==> config.mk <==
export PLATFORM = ihp-sg13g2
export DESIGN_NAME = hazard_scoreboard_unit
export DESIGN_NICKNAME = d
export VERILOG_FILES = /design/src/rtl/hazard_scoreboard_unit.sv
export SDC_FILE = /design/constraint.sdc
export NUM_CORES = 1
export LEC_CHECK = 0
export BUFFER_PORTS_ARGS = -buffer_cell sg13g2_buf_2
export CAP_MARGIN = 5
export CORE_ASPECT_RATIO = 0.9
export CORE_UTILIZATION = 55
export CTS_CLUSTER_SIZE = 8
export DETAILED_ROUTE_END_ITERATION = 10
export PLACE_DENSITY = 0.79
export SKIP_LAST_GASP = 1
export SYNTH_ARGS = -nofsm -noshare
export SYNTH_HDL_FRONTEND = slang
export SYNTH_SLANG_ARGS = --single-unit
export TNS_END_PERCENT = 5
==> constraint.sdc <==
create_clock -name i_clk -period 3.5 [get_ports i_clk]
set_input_delay 0.35 -clock i_clk [delete_from_list [all_inputs] [get_ports i_clk]]
set_output_delay 0.35 -clock i_clk [all_outputs]
set_load 0.02 [all_outputs]
==> src/rtl/hazard_scoreboard_unit.sv <==
`default_nettype none
// ============================================================================
// Module   : hazard_scoreboard_unit
// Purpose  : EX operand forwarding select, long-latency register scoreboard,
//            load-use / scoreboard hazard detection and ID stall generation.
// Option   : define HAZARD_PERF_CNT_EN to build the saturating stall counter.
// Revision : 1.0 - initial release
// ============================================================================
module hazard_scoreboard_unit #(
  parameter int NREGS   = 32,
  parameter int NRPORTS = 2,
  parameter int MAX_LL  = 4,
  localparam int REG_W  = $clog2(NREGS)
) (
  input  logic                     i_clk,
  input  logic                     i_rstn,
  input  logic                     i_flush,
  input  logic                     i_ID_valid,
  input  logic [NRPORTS*REG_W-1:0] i_ID_rnum,
  input  logic [NRPORTS-1:0]       i_ID_ren,
  input  logic [REG_W-1:0]         i_ID_wnum,
  input  logic                     i_ID_wen,
  input  logic                     i_ID_long,
  input  logic [NRPORTS*REG_W-1:0] i_EX_rnum,
  input  logic [REG_W-1:0]         i_EX_wnum,
  input  logic                     i_EX_wen,
  input  logic                     i_EX_load,
  input  logic [REG_W-1:0]         i_MEM_wnum,
  input  logic                     i_MEM_wen,
  input  logic [REG_W-1:0]         i_WB_wnum,
  input  logic                     i_WB_wen,
  input  logic                     i_LL_done,
  input  logic [REG_W-1:0]         i_LL_wnum,
  output logic [NRPORTS*2-1:0]     o_fwd_sel,
  output logic                     o_stall,
  output logic                     o_sb_full,
  output logic                     o_sb_err,
  output logic [31:0]              o_stall_cnt
);

  localparam int CNT_W = $clog2(MAX_LL + 1);

  logic [NREGS-1:0] pend_q, pend_d, w_pend_eff;
  logic [CNT_W-1:0] cnt_q, cnt_d, w_cnt_eff;
  logic             sb_err_q, sb_err_d;
  logic             sb_full_q, sb_full_d;
  logic             w_comp, w_loaduse, w_raw, w_waw, w_full, w_stall, w_issue;
  logic             w_long_wr;

  always_comb begin
    o_fwd_sel = '0;
    for (int p = 0; p < NRPORTS; p++) begin
      if (i_MEM_wen && i_MEM_wnum != '0 && i_MEM_wnum == i_EX_rnum[p*REG_W +: REG_W])
        o_fwd_sel[p*2 +: 2] = 2'b10;
      else if (i_WB_wen && i_WB_wnum != '0 && i_WB_wnum == i_EX_rnum[p*REG_W +: REG_W])
        o_fwd_sel[p*2 +: 2] = 2'b01;
    end
  end

  // A completion landing this cycle hides its register from the hazard checks.
  always_comb begin
    w_pend_eff = pend_q;
    w_comp     = 1'b0;
    for (int r = 0; r < NREGS; r++) begin
      if (i_LL_done && i_LL_wnum == REG_W'(r)) begin
        w_pend_eff[r] = 1'b0;
        w_comp        = pend_q[r];
      end
    end
  end

  assign w_long_wr = i_ID_long && i_ID_wen && i_ID_wnum != '0;
  assign w_cnt_eff = cnt_q - CNT_W'(w_comp);

  always_comb begin
    w_loaduse = 1'b0;
    w_raw     = 1'b0;
    w_waw     = 1'b0;
    for (int p = 0; p < NRPORTS; p++) begin
      if (i_ID_ren[p] && i_EX_load && i_EX_wen && i_EX_wnum != '0 &&
          i_ID_rnum[p*REG_W +: REG_W] == i_EX_wnum)
        w_loaduse = 1'b1;
      for (int r = 0; r < NREGS; r++) begin
        if (i_ID_ren[p] && i_ID_rnum[p*REG_W +: REG_W] == REG_W'(r) && w_pend_eff[r])
          w_raw = 1'b1;
      end
    end
    for (int r = 1; r < NREGS; r++) begin
      if (i_ID_wen && i_ID_wnum == REG_W'(r) && w_pend_eff[r])
        w_waw = 1'b1;
    end
  end

  assign w_full  = w_long_wr && (w_cnt_eff == CNT_W'(MAX_LL));
  assign w_stall = i_ID_valid && !i_flush && (w_loaduse || w_raw || w_waw || w_full);
  assign w_issue = i_ID_valid && w_long_wr && !w_stall && !i_flush;
  assign o_stall = w_stall;

  // Set after clear so a same-cycle issue and completion leave the bit set.
  always_comb begin
    pend_d = pend_q;
    for (int r = 1; r < NREGS; r++) begin
      if (w_comp && i_LL_wnum == REG_W'(r))
        pend_d[r] = 1'b0;
      if (w_issue && i_ID_wnum == REG_W'(r))
        pend_d[r] = 1'b1;
    end
    cnt_d     = cnt_q + CNT_W'(w_issue) - CNT_W'(w_comp);
    sb_full_d = (cnt_d == CNT_W'(MAX_LL));
    sb_err_d  = sb_err_q || (i_LL_done && !w_comp);
  end

  always_ff @(posedge i_clk or negedge i_rstn) begin
    if (!i_rstn) begin
      pend_q    <= '0;
      cnt_q     <= '0;
      sb_err_q  <= 1'b0;
      sb_full_q <= 1'b0;
    end else begin
      pend_q    <= pend_d;
      cnt_q     <= cnt_d;
      sb_err_q  <= sb_err_d;
      sb_full_q <= sb_full_d;
    end
  end

  assign o_sb_full = sb_full_q;
  assign o_sb_err  = sb_err_q;

`ifdef HAZARD_PERF_CNT_EN
  logic [31:0] stall_cnt_q, stall_cnt_d;

  assign stall_cnt_d = (w_stall && stall_cnt_q != 32'hFFFF_FFFF) ? stall_cnt_q + 32'd1
                                                                  : stall_cnt_q;

  always_ff @(posedge i_clk or negedge i_rstn) begin
    if (!i_rstn) stall_cnt_q <= '0;
    else         stall_cnt_q <= stall_cnt_d;
  end

  assign o_stall_cnt = stall_cnt_q;
`else
  assign o_stall_cnt = 32'd0;
`endif

endmodule
`default_nettype wire

## After elaboration in Yosys (flattened, before gate mapping)

Cells that the tools add are included.

- Bits in registers: 36
- Output and inout bits: 39

- Add/subtract/negate cells: 3
- Equal/unequal tests: 132
- Multiplexer cells: 223
- Reductions and logical operators: 344

Operators with widths:

| operator | count |
|---|---|
| == test 5 bit, second input constant | 64 |
| logical AND 1 bit | 302 |
| two-way mux 1 bit | 221 |
| == test 5 x 4 -> 1 bit, second input constant | 32 |
| == test 5 x 3 -> 1 bit, second input constant | 16 |
| nonzero test 2 bit | 31 |
| == test 5 x 2 -> 1 bit, second input constant | 8 |
| == test 5 bit | 6 |
| == test 5 x 1 -> 1 bit, second input constant | 4 |
| nonzero test 5 bit | 4 |
| == test 3 bit, second input constant | 2 |
| subtractor 3 x 1 -> 3 bit | 2 |
| logical OR 1 bit | 4 |
| two-way mux 2 bit | 2 |
| adder 3 x 1 -> 3 bit | 1 |
| zero test 1 bit | 3 |

## Depth between registers and ports, before layout

Gate-level depths: netlist of the first run.

- Word-level depth: 76
- Mapped depth: 17
- Gate-level depth less buffers: 10

## Worst setup path after synthesis of the first run

No wires, ideal clock.

- Kind: input port to flip-flop
- Start point: input port i_LL_done
- End point: register pend_q[18]
- Library setup time: 0.128 ns
- Data arrival time: 1.973 ns
- Required time: 3.372 ns
- Slack: 1.399 ns
- Cell stages on the path: 15
- Buffers on the path: 5
- Path through: buf_8 nor2b_2 buf_8 buf_16 nand3_1 a22oi_1 nand4_1 nor4_2 a21oi_1 nor4_2 nand4_1 buf_4 or2_1 buf_4 o21ai_1

- Word-level cells in the longest chain between the ends: 74
- Elaborated cells between the ends (all ways): 293

RTL lines:

| what | line | text |
|---|---|---|
| start, declared | 32 | `input logic i_LL_done,` |
| logical AND 1 bit | 65 | `if (i_LL_done && i_LL_wnum == REG_W'(r)) begin` |
| two-way mux 1 bit | 65 |  |
| logical AND 1 bit | 84 | `if (i_ID_ren[p] && i_ID_rnum[p*REG_W +: REG_W] == REG_W'(r) && w_pend_eff[r])` |
| two-way mux 1 bit (62 in a row) | 84 |  |
| logical OR 1 bit (3 in a row) | 95 | `assign w_stall = i_ID_valid && !i_flush && (w_loaduse \|\| w_raw \|\| w_waw \|\| w_full);` |
| logical AND 1 bit | 95 |  |
| zero test 1 bit | 96 | `assign w_issue = i_ID_valid && w_long_wr && !w_stall && !i_flush;` |
| logical AND 1 bit (2 in a row) | 96 |  |
| logical AND 1 bit | 105 | `if (w_issue && i_ID_wnum == REG_W'(r))` |
| two-way mux 1 bit / nonzero test 2 bit (equally long branches) | -- |  |
| end signal, assigned | 120 | `pend_q <= pend_d;` |
| end, declared | 43 | `logic [NREGS-1:0] pend_q, pend_d, w_pend_eff;` |

Parallel ways exist; a longest one is shown, timed or not.
A chain may end at the register's enable or synchronous reset.

## Worst setup path in the final report of the first run

- Start point: input port i_LL_done
- End point: output port o_stall

- Word-level cells in the longest chain between the ends: 69
- Elaborated cells between the ends (all ways): 286

RTL lines:

| what | line | text |
|---|---|---|
| logical AND 1 bit | 65 |  |
| two-way mux 1 bit | 65 |  |
| logical AND 1 bit | 84 |  |
| two-way mux 1 bit (62 in a row) | 84 |  |
| logical OR 1 bit (2 in a row) | 95 |  |
| logical OR 1 bit (*) | 95 |  |
| logical AND 1 bit (*) | 95 |  |
| end, declared | 35 | `output logic o_stall,` |

Every way passes the cells marked *; elsewhere a longest branch is shown, timed or not.

==> results of run 1 <==
-- kinds of logic (layout without fill, tap and decap cells) --
kind of cell | count (synthesis) | in the layout
simple gates | 296 | 296
buf+inv | 112 | 139
compound gates | 88 | 88
flops | 36 | 36
xor+xnor | 34 | 34
mux | 6 | 6
other cells | 1 | 32
-- worst reg2reg max path, stage delays in order, from the launching register on --
cell and delay, ns:
dfrbpq_1 0.26, mux2_1 0.16, nand4_1 0.06, o21ai_1 0.06, nor4_1 0.18, and4_1 0.31, xnor2_1 0.19, nand2b_1 0.13
nand4_1 0.20, buf_1 0.19, nor3_1 0.13, a21o_1 0.12
-- flip-flops by register name, summed over array words and instances, names as in the netlist --
| signal | count |
|---|---|
| cnt_q | 3 |
| o_sb_err | 1 |
| o_sb_full | 1 |
| pend_q | 31 |
-- cell usage after synthesis, drive strengths merged, types with 2 or more instances --
cell	count	area share, %
buf	80	11
nand3	78	10
o21ai	52	6.8
nand2	46	4.8
nand4	40	6.3
dfrbpq	36	25
inv	32	2.5
nor3	25	3.3
nor4	24	4.2
xor2	22	4.6
nand2b	19	2.5
nor2	19	2.0
a21oi	18	2.3
nor2b	18	2.4
xnor2	12	2.5
a22oi	11	1.7
or2	10	1.3
and2	5	0.65
mux2	5	1.3
a221oi	4	0.83
or4	4	0.83
a21o	3	0.55
nand3b	3	0.55
and3	2	0.37
and4	2	0.42
-- cell type report --
type | instances | share of cell area, %
flip-flops and latches | 36 | 23.9
multi-input cells | 424 | 57.6
clock inverters | 4 | 0.295
clock buffers | 9 | 1.77
repair buffers | 94 | 10.8
tie cells | 32 | 3.15
inverters | 32 | 2.36
-- path summary, 6_finish.rpt --
| check | endpoint | slack, ns | depth (start not counted) |
|---|---|---|---|
| worst max register to register | o_sb_full | 1.40 | 11 |
| worst min register to register | o_sb_err | 0.30 | 1 |
| max in group asynchronous | pend_q[9] | 2.67 | 3 |
| min in group asynchronous | pend_q[25] | 0.34 | 1 |
| worst min-delay path | o_sb_err | 0.30 | 1 |
| worst max-delay path | o_stall | 0.74 | 13 |
-- power by group through the flow --
stage,Sequential (uW),Clock [uW],Combinational [uW]
5_1_grt,665,215,263
2_1_floorplan,648,0,176
3_3_place_gp,665,0,229
3_5_place_dp,666,0,234
4_1_cts,660,199,235
6_report,662,197,242
-- per-stage QoR --
step | utilization, % | cell area [um2] | setup slack, ns
detailed placement | 59.9 | 7220 | 0.711
global route | 61.1 | 7370 | 0.648
global placement | 59.9 | 7220 | 0.798
floorplan | - | 7180 | 1.40
CTS | 61.1 | 7370 | 0.880
finish | 61.1 | 7370 | 0.743
-- metal layers --
metal | share of wire [%] | track usage, % | vias up
Metal1 | - | - | 2094
Metal2 | 40 | 27.3 | 2040
Metal3 | 47 | 21.1 | 400
Metal4 | 9.9 | 1.12 | 75
Metal5 | 3.6 | 0.762 | -
==> metrics.cfg, run 1 <==
[run_status]
outcome=finished clean

[final_layout]
fillers=667
diodes=0
final_cell_mix=78 x nand3_1, 64 x buf_2, 52 x o21ai_1, 46 x nand2_1, 40 x nand4_1
layout-drive-gt1-share_pct=12.2
area_delta_synth_final_pct=5.92
finalNetCount=687
final_common_cell=nand3_1
seqCellArea_um2=1760
final_cells=631
multi_input_area_um2=4250

[sta]
worstMarginPinSlew_ns=0.486
finalSetupTns_ns=0
finalHoldViolations=0
slew_violations=0
fin_skew_ns=0.00622
rsz0062_at_grt=no
fin_crit_ns=2.76
timing.hold.ws_ns=0.301
timing.fmax_mhz=363
max-slew-margin-rel_pct=80.6
fin_crit_sh_pct=78.8
setup_violations=0
drv_fanout=0

[detailed_routing]
detail_route.iter0.violations=594
metal3_length_mm=9.45
dr.pass1.iters=5
metal2_length_mm=8.02
drt-total-wl_mm=20.2
ant_nets=0
metal4_length_mm=2.01
drc_errors=0
num_vias=4609
wire_per_inst_um=32.0
vias_per_cell=7.30

[power]
power.share.clock_pct=17.9
power_density_nw_per_um2=149
p_int_uw=812
p_leak_uw=0.323
seqPwrFrac_pct=60.1
p_sw_share_pct=26.2
p_sw_uw=288
vdd_drop_max_mv=3.37
combPwrFrac_pct=22.0
p_total_uw=1100

[die]
fp.coreArea_um2=12100
rows=27
fp.dieH_um=142
die_area_um2=21800
taps=0
io_pins=97
die_w_um=154
start_util_pct=57.7

[synth]
synth_mux_area_share_pct=1.85
synth_compound_area_share_pct=12.2
synth_cell_types=34
seq_area_frac_synth_pct=25.4
yosys_warnings=1
synth_comb_area_leader=simple AND/OR/NAND/NOR gates
synthCells=573
synthFlopType=dfrbpq_1
yosys.area_share.simple_pct=39.9
synth_xor_area_share_pct=7.09
syn_avg_cell_area_um2=12.1
synthesis.area_um2=6960
ys_ff_latch=36

[critical_path]
critical_path_arrival_ns=2.41
critPathSlowestCell=nand3_1
timing.rr.start=pend_q[2]
critical_path_required_ns=3.15
start_kind=primary input
crit_start=i_LL_done
path_max_fanout=8
crit_buf_inv=4
slowest_delay_ns=0.28
worstSetupEndpointType=output port
critPathTopFamily=simple AND/OR/NAND/NOR gates
worstPathCellList=buf_2 > nor2b_2 > buf_1 > buf_1 > nand3_1 > nand2_1 > o21ai_1 > nor4_1 > a221oi_1 > nor4_2 > o21ai_1 > and2_1 > buf_2
critical_path_class=in2out

[global_route]
grt-ovfl-total=0
gr-usage-all-layers_pct=12.4
grt_max_degree=9
antenna_found_initial=0
grt_pass1_vias=4383
grt_pass1_wl_mm=30.0

[place]
hpwl_mm=16.3
portBuffers=64
placed_cells=618
gp_congestion=0.704

[clock_network]
postCtsSetupBuffers=0
cts_sinks=36
tritoncts=built
root_buffer=buf_4
cts_resized=0
hold_buffers=0
insertion_delay_ns=0.23
clockBufferDepth=2
cts_made_buffers=9
htreeDepth=3
clk_pin_slew_ns=0.04

[min_path]
hp-start=o_sb_err
min_path_type=reg2reg

[flow_run]
drv_cap=0

No activity file was read; power rests on OpenSTA's default activity.
==> inputs of run 2 (changes only) <==
==> constraint.sdc (replaced) <==
create_clock -name i_clk -period 2.7 [get_ports i_clk]
set_input_delay 0.27 -clock i_clk [delete_from_list [all_inputs] [get_ports i_clk]]
set_output_delay 0.27 -clock i_clk [all_outputs]
set_load 0.02 [all_outputs]
==> metrics.cfg, run 2 (same netlist as run 1, synthesis figures left out) <==
[run_status]
outcome=finished clean  ; unchanged

[clock_network]
clockBufferDepth=2  ; unchanged
postCtsSetupBuffers=0  ; unchanged
insertion_delay_ns=0.23  ; about the same
cts_resized=0  ; unchanged
hold_buffers=0  ; unchanged
clk_pin_slew_ns=0.04  ; about the same
cts_sinks=36  ; unchanged
htreeDepth=3  ; unchanged
tritoncts=built  ; unchanged
cts_made_buffers=9  ; unchanged
root_buffer=buf_4  ; unchanged

[die]
taps=0  ; unchanged
rows=27  ; unchanged
io_pins=97  ; unchanged
fp.coreArea_um2=12100  ; unchanged
fp.dieH_um=142  ; unchanged
die_w_um=154  ; unchanged
start_util_pct=57.7  ; unchanged
die_area_um2=21800  ; unchanged

[sta]
fin_crit_ns=2.46
worstMarginPinSlew_ns=0.434  ; was 0.486 ns
fin_skew_ns=0.00512  ; was 0.00622 ns
fin_crit_sh_pct=91.2
rsz0062_at_grt=no  ; unchanged
slew_violations=0  ; unchanged
finalHoldViolations=0  ; unchanged
timing.fmax_mhz=406
setup_violations=0  ; unchanged
max-slew-margin-rel_pct=82.7  ; was 80.6%
finalSetupTns_ns=0  ; unchanged
drv_fanout=0  ; unchanged

[place]
hpwl_mm=16.8  ; was 16.3 mm
portBuffers=64  ; unchanged
placed_cells=638  ; was 618
gp_congestion=0.706  ; was 0.704

[critical_path]
critical_path_arrival_ns=2.55  ; was 2.41 ns
critical_path_class=in2reg  ; was in2out
start_kind=primary input  ; unchanged
worstSetupEndpointType=flop  ; was output port
rr_worst_depth=11  ; unchanged
path_max_fanout=8  ; unchanged
critical_path_required_ns=2.79  ; was 3.15 ns

[final_layout]
fillers=668  ; was 667
final_cell_mix=78 x nand3_1, 67 x buf_2, 52 x o21ai_1, 46 x nand2_1, 46 x buf_1  ; was 78 x nand3_1, 64 x buf_2, 52 x o21ai_1, 46 x nand2_1, 40 x nand4_1
area_delta_synth_final_pct=8.32  ; was 5.92%
layout-drive-gt1-share_pct=12.4  ; was 12.2%
diodes=0  ; unchanged
largest_register_ffs=31  ; unchanged
top_regs=pend_q x31, cnt_q x3  ; unchanged
finalNetCount=707  ; was 687
largest_register=pend_q  ; unchanged
final_cells=651  ; was 631
multi_input_area_um2=4250  ; unchanged
seqCellArea_um2=1760  ; unchanged
final_common_cell=nand3_1  ; unchanged

[detailed_routing]
ant_nets=0  ; unchanged
wire_per_inst_um=31.7  ; was 32.0 um
drc_errors=0  ; unchanged
vias_per_cell=7.10  ; was 7.30
dr.pass1.iters=5  ; unchanged
drt-total-wl_mm=20.6  ; was 20.2 mm
num_vias=4619  ; was 4609
detail_route.iter0.violations=571  ; was 594

[power]
power_density_nw_per_um2=190  ; was 149 nW/um2
vdd_drop_max_mv=3.46  ; was 3.37 mV
p_leak_uw=0.312  ; was 0.323 uW
p_total_uw=1430  ; was 1100 uW

[flow_run]
drv_cap=0  ; unchanged

[global_route]
antenna_found_initial=0  ; unchanged
grt_pass1_wl_mm=30.9  ; was 30.0 mm
grt_max_degree=9  ; unchanged
grt_pass1_vias=4462  ; was 4383
gr-usage-all-layers_pct=12.8  ; was 12.4%
grt-ovfl-total=0  ; unchanged

[min_path]
min_path_type=in2async  ; was reg2reg

-- run 2: cell type report --
| type | instances | area share, % |
|---|---|---|
| multi-input cells | 424 | 56.4 |
| flip-flops and latches | 36 | 23.4 |
| repair buffers | 114 | 12.8 |
| tie cells | 32 | 3.08 |
| inverters | 32 | 2.31 |
| clock buffers | 9 | 1.73 |
| clock inverters | 4 | 0.289 |
-- run 2: power breakdown --
part,internal [uW],switching [uW],total [uW]
Clock,126,128,254
Combinational,124,197,321
Sequential,806,51.7,858
Total,1060,377,1430
-- run 2: through the flow --
step	cell area [um2]	setup WS, ns	hold WS (ns)	util (%)
CTS	7540	0.315	0.268	62.5
global route	7540	0.0945	0.253	62.5
finish	7540	0.238	0.270	62.5
detailed placement	7380	0.0872	0.276	61.3
global placement	7380	0.112	0.277	61.3
floorplan	7180	0.679	0.269	-
-- run 2: routing by layer --
layer | up-vias | global-route usage, % | wire length [um]
Metal5 | - | 1.04 | 817
Metal4 | 76 | 0.903 | 1900
Metal2 | 2023 | 28.7 | 8470
Metal3 | 381 | 21.5 | 9430
Metal1 | 2139 | - | -
-- run 2: critical path, cell delays in order --
cell and delay [ns]:
buf_2 0.09, nor2b_1 0.26, buf_1 0.19, nand3_1 0.31, a22oi_1 0.15, nand4_1 0.17, nor4_2 0.15, a21oi_1 0.10
nor4_2 0.19, nand4_1 0.16, buf_1 0.15, or2_1 0.21, o21ai_1 0.14
-- run 2: final timing paths --
| kind | startpoint | end | slack [ns] |
|---|---|---|---|
| setup / recovery | i_LL_wnum[3] | pend_q[5] | 0.24 |
| hold / removal | i_rstn | pend_q[19] | 0.27 |
| setup reg to reg | pend_q[2] | pend_q[5] | 0.77 |
| hold reg to reg | o_sb_err | o_sb_err | 0.29 |
| max in group asynchronous | i_rstn | pend_q[10] | 1.68 |
| min in group i_clk | i_LL_done | o_sb_err | 0.29 |
==> inputs of run 3 (changes only) <==
--- a/config.mk
+++ b/config.mk
@@ -11,7 +11,7 @@
 export CORE_UTILIZATION = 55
 export CTS_CLUSTER_SIZE = 8
 export DETAILED_ROUTE_END_ITERATION = 10
-export PLACE_DENSITY = 0.79
+export PLACE_DENSITY = 0.8
 export SKIP_LAST_GASP = 1
 export SYNTH_ARGS = -nofsm -noshare
 export SYNTH_HDL_FRONTEND = slang
==> constraint.sdc (replaced) <==
create_clock -name i_clk -period 2.78 [get_ports i_clk]
set_input_delay 0.278 -clock i_clk [delete_from_list [all_inputs] [get_ports i_clk]]
set_output_delay 0.278 -clock i_clk [all_outputs]
set_load 0.02 [all_outputs]
==> metrics.cfg, run 3 (same netlist as run 1, synthesis figures left out) <==
[run_status]
outcome=finished clean  ; unchanged

[sta]
timing.hold.ws_ns=0.286  ; was 0.270 ns
fin_skew_ns=0.00766  ; was 0.00512 ns
timing.fmax_mhz=375
slew_violations=0  ; unchanged
drv_fanout=0  ; unchanged
fin_crit_sh_pct=95.8
worstMarginPinSlew_ns=0.340  ; was 0.434 ns
max-slew-margin-rel_pct=86.4  ; was 82.7%
fin_crit_ns=2.66
finalHoldViolations=0  ; unchanged
rsz0062_at_grt=no  ; unchanged
finalSetupTns_ns=0  ; unchanged
setup_violations=0  ; unchanged

[detailed_routing]
wire_per_inst_um=31.9  ; was 31.7 um
metal3_length_mm=9.38  ; was 9.43 mm
ant_nets=0  ; unchanged
drc_errors=0  ; unchanged
dr.pass1.iters=5  ; unchanged
metal2_length_mm=8.21  ; was 8.47 mm
drt-total-wl_mm=20.6  ; about the same
vias_per_cell=7.30  ; was 7.10
num_vias=4710  ; was 4619
detail_route.iter0.violations=758  ; was 571
metal4_length_mm=2.10  ; was 1.90 mm

[die]
die_w_um=154  ; unchanged
start_util_pct=57.7  ; unchanged
die_area_um2=21800  ; unchanged
fp.coreArea_um2=12100  ; unchanged
rows=27  ; unchanged
io_pins=97  ; unchanged
taps=0  ; unchanged
fp.dieH_um=142  ; unchanged

[final_layout]
diodes=0  ; unchanged
top_regs=pend_q x31, cnt_q x3  ; unchanged
fillers=691  ; was 668
final_common_cell=nand3_1  ; unchanged
final_cell_mix=78 x nand3_1, 64 x buf_2, 52 x o21ai_1, 46 x nand2_1, 44 x buf_1  ; was 78 x nand3_1, 67 x buf_2, 52 x o21ai_1, 46 x nand2_1, 46 x buf_1
area_delta_synth_final_pct=7.38  ; was 8.32%
largest_register=pend_q  ; unchanged
layout-drive-gt1-share_pct=11.9  ; was 12.4%
largest_register_ffs=31  ; unchanged
finalNetCount=701  ; was 707

[critical_path]
critPathSlowestCell=nand3_1  ; unchanged
timing.rr.start=pend_q[18]  ; was pend_q[2]
worstPathCellList=buf_2 > nor2b_2 > buf_1 > buf_1 > nand3_1 > nand4_1 > nand4_1 > nor4_2 > a21oi_1 > nor4_2 > nand4_1 > or2_1 > o21ai_1  ; was buf_2 > nor2b_1 > buf_1 > nand3_1 > a22oi_1 > nand4_1 > nor4_2 > a21oi_1 > nor4_2 > nand4_1 > buf_1 > or2_1 > o21ai_1
critical_path_required_ns=2.85  ; was 2.79 ns
worstSetupEndpointType=flop  ; unchanged
slowest_delay_ns=0.33  ; was 0.31 ns
crit_start=i_LL_done  ; was i_LL_wnum[3]
critical_path_class=in2reg  ; unchanged
rrSetupSlack_ns=0.55  ; was 0.77 ns
critical_path_arrival_ns=2.73  ; was 2.55 ns
start_kind=primary input  ; unchanged
rr_worst_depth=10  ; was 11
crit_top_cell=nand4_1
path_max_fanout=8  ; unchanged
critPathTopFamily=simple AND/OR/NAND/NOR gates  ; unchanged
crit_buf_inv=3  ; unchanged
r2r_end=pend_q[2]  ; was pend_q[5]

[clock_network]
clk_pin_slew_ns=0.04  ; about the same
hold_buffers=0  ; unchanged
root_buffer=buf_4  ; unchanged
cts_made_buffers=9  ; unchanged
htreeDepth=3  ; unchanged
insertion_delay_ns=0.23  ; about the same
cts_resized=0  ; unchanged
clockBufferDepth=2  ; unchanged
cts_sinks=36  ; unchanged
tritoncts=built  ; unchanged
postCtsSetupBuffers=0  ; unchanged

[global_route]
grt-ovfl-total=0  ; unchanged
grt_pass1_wl_mm=30.7  ; was 30.9 mm
antenna_found_initial=0  ; unchanged
gr-usage-all-layers_pct=12.7  ; was 12.8%
grt_max_degree=9  ; unchanged
grt_pass1_vias=4559  ; was 4462

[min_path]
whs_path_depth=1
hp-start=o_sb_err
worstHoldEndpoint=o_sb_err
min_path_type=reg2reg  ; was in2async

[power]
power_density_nw_per_um2=186  ; was 190 nW/um2
p_leak_uw=0.311  ; was 0.312 uW
vdd_drop_max_mv=3.52  ; was 3.46 mV

[place]
gp_congestion=0.710  ; was 0.706
portBuffers=64  ; unchanged
hpwl_mm=16.6  ; was 16.8 mm

[flow_run]
drv_cap=0  ; unchanged

## run 3: layer usage
metal | global-route usage [%] | vias to the layer above | part of all wire (%)
Metal1 | - | 2127 | -
Metal2 | 28.2 | 2094 | 40
Metal3 | 21.2 | 406 | 46
Metal4 | 1.14 | 83 | 10
Metal5 | 1.13 | - | 4.2
## run 3: stage by stage
step	utilization [%]	instance area (um2)	std cells	total power (uW)	setup slack [ns]
after floorplan	-	7180	604	1040	0.751
after global placement	60.7	7320	632	1130	0.0285
after detailed placement	60.7	7320	632	1130	0.0310
after CTS	62.0	7470	645	1380	0.266
after global routing	62.0	7470	645	1450	0.0678
final	62.0	7470	645	1390	0.116
## run 3: area by class of cell
class | instances | area (um2) | share of cell area [%]
Multi-Input combinational cell | 424 | 4250 | 56.9
Clock inverter | 4 | 21.8 | 0.291
Clock buffer | 9 | 131 | 1.75
Sequential cell | 36 | 1760 | 23.6
Inverter | 32 | 174 | 2.33
Tie cell | 32 | 232 | 3.11
Timing Repair Buffer | 108 | 900 | 12.0
## run 3: power breakdown
| group | internal (uW) | switching, uW |
|---|---|---|
| Clock | 123 | 127 |
| Sequential | 782 | 48.2 |
| Combinational | 118 | 193 |
## run 3: worst max-delay path by stage
stage / endpoint / slack (ns) / depth (start not counted)
after floorplan: pend_q[18] / 0.75 / 15
final: pend_q[2] / 0.12 / 13
after global routing: pend_q[2] / 0.07 / 13
after detailed placement: pend_q[26] / 0.03 / 13
after global placement: pend_q[2] / 0.03 / 12
after CTS: pend_q[26] / 0.27 / 13
